[config.mk]
export PLATFORM = ihp-sg13g2
export DESIGN_NAME = part4_misr_capture_flat
export DESIGN_NICKNAME = d
export VERILOG_FILES = /design/src/rtl/part4_capture_pkg.sv /design/src/rtl/part4_misr_capture_if.sv /design/src/rtl/part4_misr_capture_toggle.sv /design/src/rtl/part4_misr_capture.sv /design/src/flat_wrapper.sv
export SDC_FILE = /design/constraint.sdc
export NUM_CORES = 1
export LEC_CHECK = 0
export ABC_AREA = 0
export CAP_MARGIN = 20
export CORE_AREA = 18 18 115 118
export DETAILED_ROUTE_END_ITERATION = 10
export DIE_AREA = 0 0 133 136
export DONT_BUFFER_PORTS = 1
export PLACE_DENSITY_LB_ADDON = 0.05
export SETUP_SLACK_MARGIN = 0.2
export SYNTH_ARGS = -nofsm -noshare
export SYNTH_HDL_FRONTEND = slang
export SYNTH_SLANG_ARGS = --single-unit
[constraint.sdc]
create_clock -name clk -period 1.6 [get_ports clk]
set_input_delay 0.32 -clock clk [delete_from_list [all_inputs] [get_ports clk]]
set_output_delay 0.32 -clock clk [all_outputs]
set_load 0.1 [all_outputs]
[src/rtl/part4_capture_pkg.sv]
// rtl/part4_capture_pkg.sv - shared types, constants and MISR step function for the Part4 capture stage
package part4_capture_pkg;

    typedef enum logic [1:0] {
        IDLE = 2'd0,
        RUN  = 2'd1,
        DONE = 2'd2
    } captureStateT;

    localparam logic [15:0] DEFAULT_POLY   = 16'h1021;
    localparam int          MISR_MAX_WIDTH = 64;

    // Operates on a 64-bit container so any MISR width up to 64 can share it.
    function automatic logic [63:0] misr_next(input logic [63:0] sig,
                                              input logic [63:0] din,
                                              input logic [63:0] poly,
                                              input int          width);
        logic [63:0] mask;
        logic        msb;
        mask = (width >= MISR_MAX_WIDTH) ? '1 : ((64'd1 << width) - 64'd1);
        msb  = sig[width-1];
        return ({sig[62:0], 1'b0} ^ (msb ? poly : 64'd0) ^ din) & mask;
    endfunction

endpackage

[src/rtl/part4_misr_capture_if.sv]
// rtl/part4_misr_capture_if.sv - capture control/observation bundle between Part4 side and the MISR stage
interface part4_capture_if #(
    parameter int BUS_WIDTH = 5,
    parameter int SIG_WIDTH = 16,
    parameter int CNT_WIDTH = 8
);
    logic [BUS_WIDTH-1:0]           obsBus;
    logic                           start;
    logic [CNT_WIDTH-1:0]           windowLen;
    logic [SIG_WIDTH-1:0]           seed;
    logic                           busy;
    logic                           done;
    logic                           sigValid;
    logic [SIG_WIDTH-1:0]           signature;
    logic [BUS_WIDTH*CNT_WIDTH-1:0] toggleCnt;

    modport master (
        output obsBus, start, windowLen, seed,
        input  busy, done, sigValid, signature, toggleCnt
    );

    modport slave (
        input  obsBus, start, windowLen, seed,
        output busy, done, sigValid, signature, toggleCnt
    );
endinterface

[src/rtl/part4_misr_capture_toggle.sv]
// rtl/part4_misr_capture_toggle.sv - single-bit saturating toggle counter (module toggle_counter)
module toggle_counter #(
    parameter int CNT_WIDTH = 8
) (
    input  logic                 clk,
    input  logic                 resetN,
    input  logic                 clear,
    input  logic                 enable,
    input  logic                 cur,
    input  logic                 prev,
    output logic [CNT_WIDTH-1:0] count
);
    always_ff @(posedge clk or negedge resetN) begin
        if (!resetN) begin
            count <= '0;
        end else if (clear) begin
            count <= '0;
        end else if (enable && (cur != prev) && (count != '1)) begin
            count <= count + CNT_WIDTH'(1);
        end
    end
endmodule

[src/rtl/part4_misr_capture.sv]
// rtl/part4_misr_capture.sv - windowed MISR capture of Part4 outBus; PART4_TOGGLE_CNT_EN adds per-bit toggle counters
module part4_misr_capture
    import part4_capture_pkg::*;
#(
    parameter int                   BUS_WIDTH = 5,
    parameter int                   SIG_WIDTH = 16,
    parameter int                   CNT_WIDTH = 8,
    parameter logic [SIG_WIDTH-1:0] POLY      = SIG_WIDTH'(DEFAULT_POLY)
) (
    input logic            clk,
    input logic            resetN,
    part4_capture_if.slave bus
);
    captureStateT         state, stateNext;
    logic [CNT_WIDTH-1:0] len;
    logic [CNT_WIDTH-1:0] sampleCnt;
    logic [CNT_WIDTH-1:0] lastIdx;
    logic [SIG_WIDTH-1:0] signature;
    logic [SIG_WIDTH-1:0] misrNext;
    logic                 busyQ;
    logic                 doneQ;
    logic                 sigValidQ;
    logic                 accept;

    assign accept   = (state == IDLE) && bus.start;
    assign lastIdx  = len - CNT_WIDTH'(1);
    assign misrNext = SIG_WIDTH'(misr_next(64'(signature), 64'(bus.obsBus), 64'(POLY), SIG_WIDTH));

    always_comb begin
        stateNext = state;
        case (state)
            IDLE: if (bus.start) stateNext = (bus.windowLen != '0) ? RUN : DONE;
            RUN:  if (sampleCnt == lastIdx) stateNext = DONE;
            DONE: stateNext = IDLE;
            default: stateNext = IDLE;
        endcase
    end

    // busy/done are registered copies of the state, so they trail it by one edge.
    always_ff @(posedge clk or negedge resetN) begin
        if (!resetN) begin
            state     <= IDLE;
            len       <= '0;
            sampleCnt <= '0;
            signature <= '0;
            busyQ     <= 1'b0;
            doneQ     <= 1'b0;
            sigValidQ <= 1'b0;
        end else begin
            state <= stateNext;
            busyQ <= (state != IDLE);
            doneQ <= (state == DONE);
            if (accept) begin
                len       <= bus.windowLen;
                signature <= bus.seed;
                sampleCnt <= '0;
                sigValidQ <= 1'b0;
            end else if (state == RUN) begin
                signature <= misrNext;
                sampleCnt <= sampleCnt + CNT_WIDTH'(1);
            end else if (state == DONE) begin
                sigValidQ <= 1'b1;
            end
        end
    end

    assign bus.busy      = busyQ;
    assign bus.done      = doneQ;
    assign bus.sigValid  = sigValidQ;
    assign bus.signature = signature;

`ifdef PART4_TOGGLE_CNT_EN
    logic [BUS_WIDTH-1:0] prevBus;

    always_ff @(posedge clk or negedge resetN) begin
        if (!resetN) begin
            prevBus <= '0;
        end else if (accept || (state == RUN)) begin
            prevBus <= bus.obsBus;
        end
    end

    for (genvar i = 0; i < BUS_WIDTH; i++) begin : g_toggle
        toggle_counter #(.CNT_WIDTH(CNT_WIDTH)) u_toggle (
            .clk    (clk),
            .resetN (resetN),
            .clear  (accept),
            .enable (state == RUN),
            .cur    (bus.obsBus[i]),
            .prev   (prevBus[i]),
            .count  (bus.toggleCnt[i*CNT_WIDTH +: CNT_WIDTH])
        );
    end
`else
    assign bus.toggleCnt = '0;
`endif

endmodule

[src/flat_wrapper.sv]
// flat-port wrapper written by rule: the top's interface ports become plain ports
module part4_misr_capture_flat import part4_capture_pkg::*;
#(
    parameter int                   BUS_WIDTH = 5,
    parameter int                   SIG_WIDTH = 16,
    parameter int                   CNT_WIDTH = 8,
    parameter logic [SIG_WIDTH-1:0] POLY      = SIG_WIDTH'(DEFAULT_POLY)
)
  (clk, resetN, bus_obsBus, bus_start, bus_windowLen, bus_seed, bus_busy, bus_done, bus_sigValid, bus_signature, bus_toggleCnt);
  part4_capture_if #(.BUS_WIDTH(BUS_WIDTH), .SIG_WIDTH(SIG_WIDTH), .CNT_WIDTH(CNT_WIDTH)) bus_i ();
  input logic clk;
  input logic resetN;
  input wire logic [$bits(bus_i.obsBus)-1:0] bus_obsBus;
  input wire logic [$bits(bus_i.start)-1:0] bus_start;
  input wire logic [$bits(bus_i.windowLen)-1:0] bus_windowLen;
  input wire logic [$bits(bus_i.seed)-1:0] bus_seed;
  output wire logic [$bits(bus_i.busy)-1:0] bus_busy;
  output wire logic [$bits(bus_i.done)-1:0] bus_done;
  output wire logic [$bits(bus_i.sigValid)-1:0] bus_sigValid;
  output wire logic [$bits(bus_i.signature)-1:0] bus_signature;
  output wire logic [$bits(bus_i.toggleCnt)-1:0] bus_toggleCnt;
  assign bus_i.obsBus = bus_obsBus;
  assign bus_i.start = bus_start;
  assign bus_i.windowLen = bus_windowLen;
  assign bus_i.seed = bus_seed;
  assign bus_busy = bus_i.busy;
  assign bus_done = bus_i.done;
  assign bus_sigValid = bus_i.sigValid;
  assign bus_signature = bus_i.signature;
  assign bus_toggleCnt = bus_i.toggleCnt;
  part4_misr_capture #(.BUS_WIDTH(BUS_WIDTH), .SIG_WIDTH(SIG_WIDTH), .CNT_WIDTH(CNT_WIDTH), .POLY(POLY)) u_core (.clk(clk), .resetN(resetN), .bus(bus_i));
endmodule
==> impl_metrics.yaml <==
worst_setup_path:
  r2r_start: "u_core.len[0]"
  rr_endpoint: "u_core.state[1]"
  setup_slack_of_the_worst_register_to_register_path_ns: 0.29
  setup.worst_path.start: "u_core.len[0]"
  worstRegToRegCells: 7
  start_kind: "flip-flop"
  maximum_fanout_along_the_worst_path: 5
  worstSetupEndpointType: "flip-flop"
  crit_arrival_ns: 1.41
  req_time_crit_path_ns: 1.71
  worstSetupPathType: "flip-flop to flip-flop"
outcome:
  status: "completed"
die:
  rows: 26
  initial_core_util_pct: 38.8
  die_x_um: 133
  top_level_ports: 91
  coreArea_mm2: 0.00948
  tapcell.inserted: 0
  floorplan.die.height_um: 136
  dieArea_mm2: 0.0181
timing:
  fin_tns_setup_ns: 0
  final-setup-viol-count: 0
  finalCritPeriodShare_pct: 81.7
  post-route-worst-setup-slack_ns: 0.293
  period_minus_slack_ns: 1.31
  timing.slew.headroom_pct: 81.1
  drv_fanout: 0
  max_freq_ghz: 0.765
  fin_skew_ns: 0.00229
  final_max_slew_viol_count: 0
  max_slew.worst_pin.slew_ns: 0.473
  grt_setup_unrepaired: "false"
  final_hold_violation_count: 0
cts:
  clock_tree_from_tritoncts: "built"
  cts.sinks: 37
  max-clock-path-buffers: 2
  ctsHtreeMaxLevel: 3
  cts_root_buf: "buf_4"
  clock_pin_slew_on_the_worst_setup_and_hold_paths_ns: 0.04
  clock_buffer_count_from_cts: 9
  clk_latency_ns: 0.22
job:
  max_cap_viol_count: 0
route:
  detailedRoute.firstPassIterationCount: 4
  detail_route.vias_per_cell: 5.85
  drt-total-wl_um: 7590
  route.detailed.drc: 0
  detailed_route_iter0_violations: 115
  route.vias.total: 1510
  drt.antenna.violating_nets: 0
  routed_wire_length_per_instance_um: 29.4
global_route:
  grt.metal2_usage_pct: 15.5
  grt_overflow: 0
  grt_usage_pct: 5.84
  global_route.usage.metal3_pct: 8.81
  grt_start_max_net_pins: 38
  grt_antenna_before_repair: 0
  global_route.peak_usage_layer: "Metal2"
  grt_util_metal4_pct: 0
  first_global_vias: 1572
  grt_first_pass_wirelength_um: 11200
worst_hold_path:
  holdCritPathClass: "input port to asynchronous set/reset pin"
power:
  power_density_mw_per_mm2: 1060
  irDropWorstVdd_mv: 6.68
  p_leak_uw: 0.357
logic_synthesis:
  yosysUniqueCellTypes: 28
  netlist_instances: 233
  ys.warnings.count: 1
  synth.yosys.seq_area_share_pct: 49.2
  synth.cell_area_mm2: 0.00368
  postSynthRegisterBits: 37
  synth_top_flop_cell: "dfrbpq_1"
  yosys-top-cells-area: "dfrbpq_1, buf_1, o21ai_1"
  synth_top_area_cell: "dfrbpq_1"
  synth_top_cell_area_share_pct: 49.2
  postSynthAreaPerCell_um2: 15.8
final_layout:
  number_of_nets_in_the_finished_design: 289
  filler_cell_count: 598
  share_of_layout_cells_above_drive_strength_1_pct: 9.30
  antenna_cells: 0
  area.sequential_mm2: 0.00182
  syn2layout_area_growth_pct: 7.98
  finish.cell_count_without_fillers: 258
  utilization_pct: 41.9
  area_taken_by_multi_input_logic_gates_mm2: 0.00147
  fin_area_mm2: 0.00398
place:
  dp.final_hpwl_um: 5880
  dp_worst_setup_slack_ns: 0.170
  place_area_mm2: 0.00378
  final_estimated_routing_congestion_in_global_placement: 0.521
  io_buffer_count: 0
  place.detailed.instances: 241
==> Yosys cell counts (3+ instances only) <==
| cell type | instances |
|---|---|
| nand2_1 | 21 |
| a22oi_1 | 13 |
| nor2_1 | 20 |
| and2_1 | 3 |
| buf_2 | 4 |
| xor2_1 | 3 |
| nand3b_1 | 4 |
| o21ai_1 | 24 |
| xnor2_1 | 13 |
| nor3_1 | 4 |
| a21oi_1 | 7 |
| inv_1 | 6 |
| buf_1 | 45 |
| dfrbpq_1 | 37 |
| nor4_1 | 3 |
| mux2_1 | 10 |
==> final cells by class <==
type                            count  share of cell area, %
Tie cell                           40                   7.30
Inverter                            6                  0.822
Clock buffer                        9                   3.29
Timing Repair Buffer               23                   5.43
Sequential cell                    37                   45.8
Clock inverter                      3                  0.411
Multi-Input combinational cell    140                   37.0
==> sequential cells by signal (all words and copies together), names as in the netlist <==
name and flops:
u_core.bus.busy 1, u_core.len 8, u_core.bus.signature 16, u_core.sampleCnt 8, u_core.bus.done 1, u_core.state 2, u_core.bus.sigValid 1
==> cell families after synthesis <==
| group | Yosys count | synth area share [%] |
|---|---|---|
| AO/OA/AOI/OAI | 47 | 12.6 |
| XOR/XNOR | 16 | 6.31 |
| buffers and inverters | 55 | 10.7 |
| flip-flops | 37 | 49.2 |
| multiplexers | 11 | 5.47 |
| other | 1 | 0.197 |
| AND/OR/NAND/NOR | 66 | 15.5 |
==> worst max-delay path, cell delays in order (launching register included) <==
cell and delay [ns]:
dfrbpq_2 0.20, or4_1 0.21, or3_1 0.19, xor2_1 0.09
nand3b_1 0.10, a221oi_1 0.17, buf_2 0.12, a21o_1 0.11
==> per-layer routing <==
metal / wire length, µm / part of all wire, % / vias up
Metal5: 0 / 0 / -
Metal4: 43 / 0.57 / 0
Metal3: 3230 / 43 / 12
Metal2: 4310 / 57 / 709
Metal1: - / - / 789
==> worst max path at each step <==
stage | end | slack (ns)
after floorplan | u_core.state[1] | 0.40
after global placement | u_core.state[1] | 0.19
after detailed placement | u_core.state[1] | 0.17
after CTS | u_core.state[1] | 0.21
after global routing | u_core.state[1] | 0.20
final | u_core.state[1] | 0.29
==> power breakdown <==
group | internal (µW) | total [µW] | switching (µW)
sequential | 1790 | 2550 | 759
clock | 211 | 424 | 212
combinational | 470 | 1230 | 763
total | 2470 | 4210 | 1730
==> timing repair <==
item                       in CTS  in global routing
setup endpoints to repair       1                 14
hold buffers                    0                  0
setup buffers                   1                  4
pin swaps                       1                  3
gates resized for setup         0                  6
==> per-stage QoR <==
step,hold WS [ns],power [µW]
3_3_place_gp,0.288,3740
2_1_floorplan,0.283,3520
5_1_grt,0.169,4410
6_report,0.193,4210
3_5_place_dp,0.293,3760
4_1_cts,0.190,4200
==> layout by cell type (no fill, tap or decap), types with 2 or more instances in the layout <==
| cell | netlist | layout |
|---|---|---|
| a21o_1 | 2 | 2 |
| a21oi_1 | 7 | 7 |
| a22oi_1 | 13 | 13 |
| and2_1 | 3 | 3 |
| buf_1 | 45 | 15 |
| buf_2 | 4 | 5 |
| buf_4 | 0 | 10 |
| buf_8 | 0 | 2 |
| dfrbpq_1 | 37 | 33 |
| dfrbpq_2 | 0 | 4 |
| inv_1 | 6 | 9 |
| mux2_1 | 10 | 10 |
| nand2_1 | 21 | 21 |
| nand3_1 | 2 | 2 |
| nand3b_1 | 4 | 4 |
| nor2_1 | 20 | 19 |
| nor2b_1 | 2 | 2 |
| nor3_1 | 4 | 4 |
| nor4_1 | 3 | 3 |
| o21ai_1 | 24 | 24 |
| or4_1 | 2 | 2 |
| tielo | 1 | 40 |
| xnor2_1 | 13 | 13 |
| xor2_1 | 3 | 3 |
Note: power is estimated with default switching activity, not from simulation.
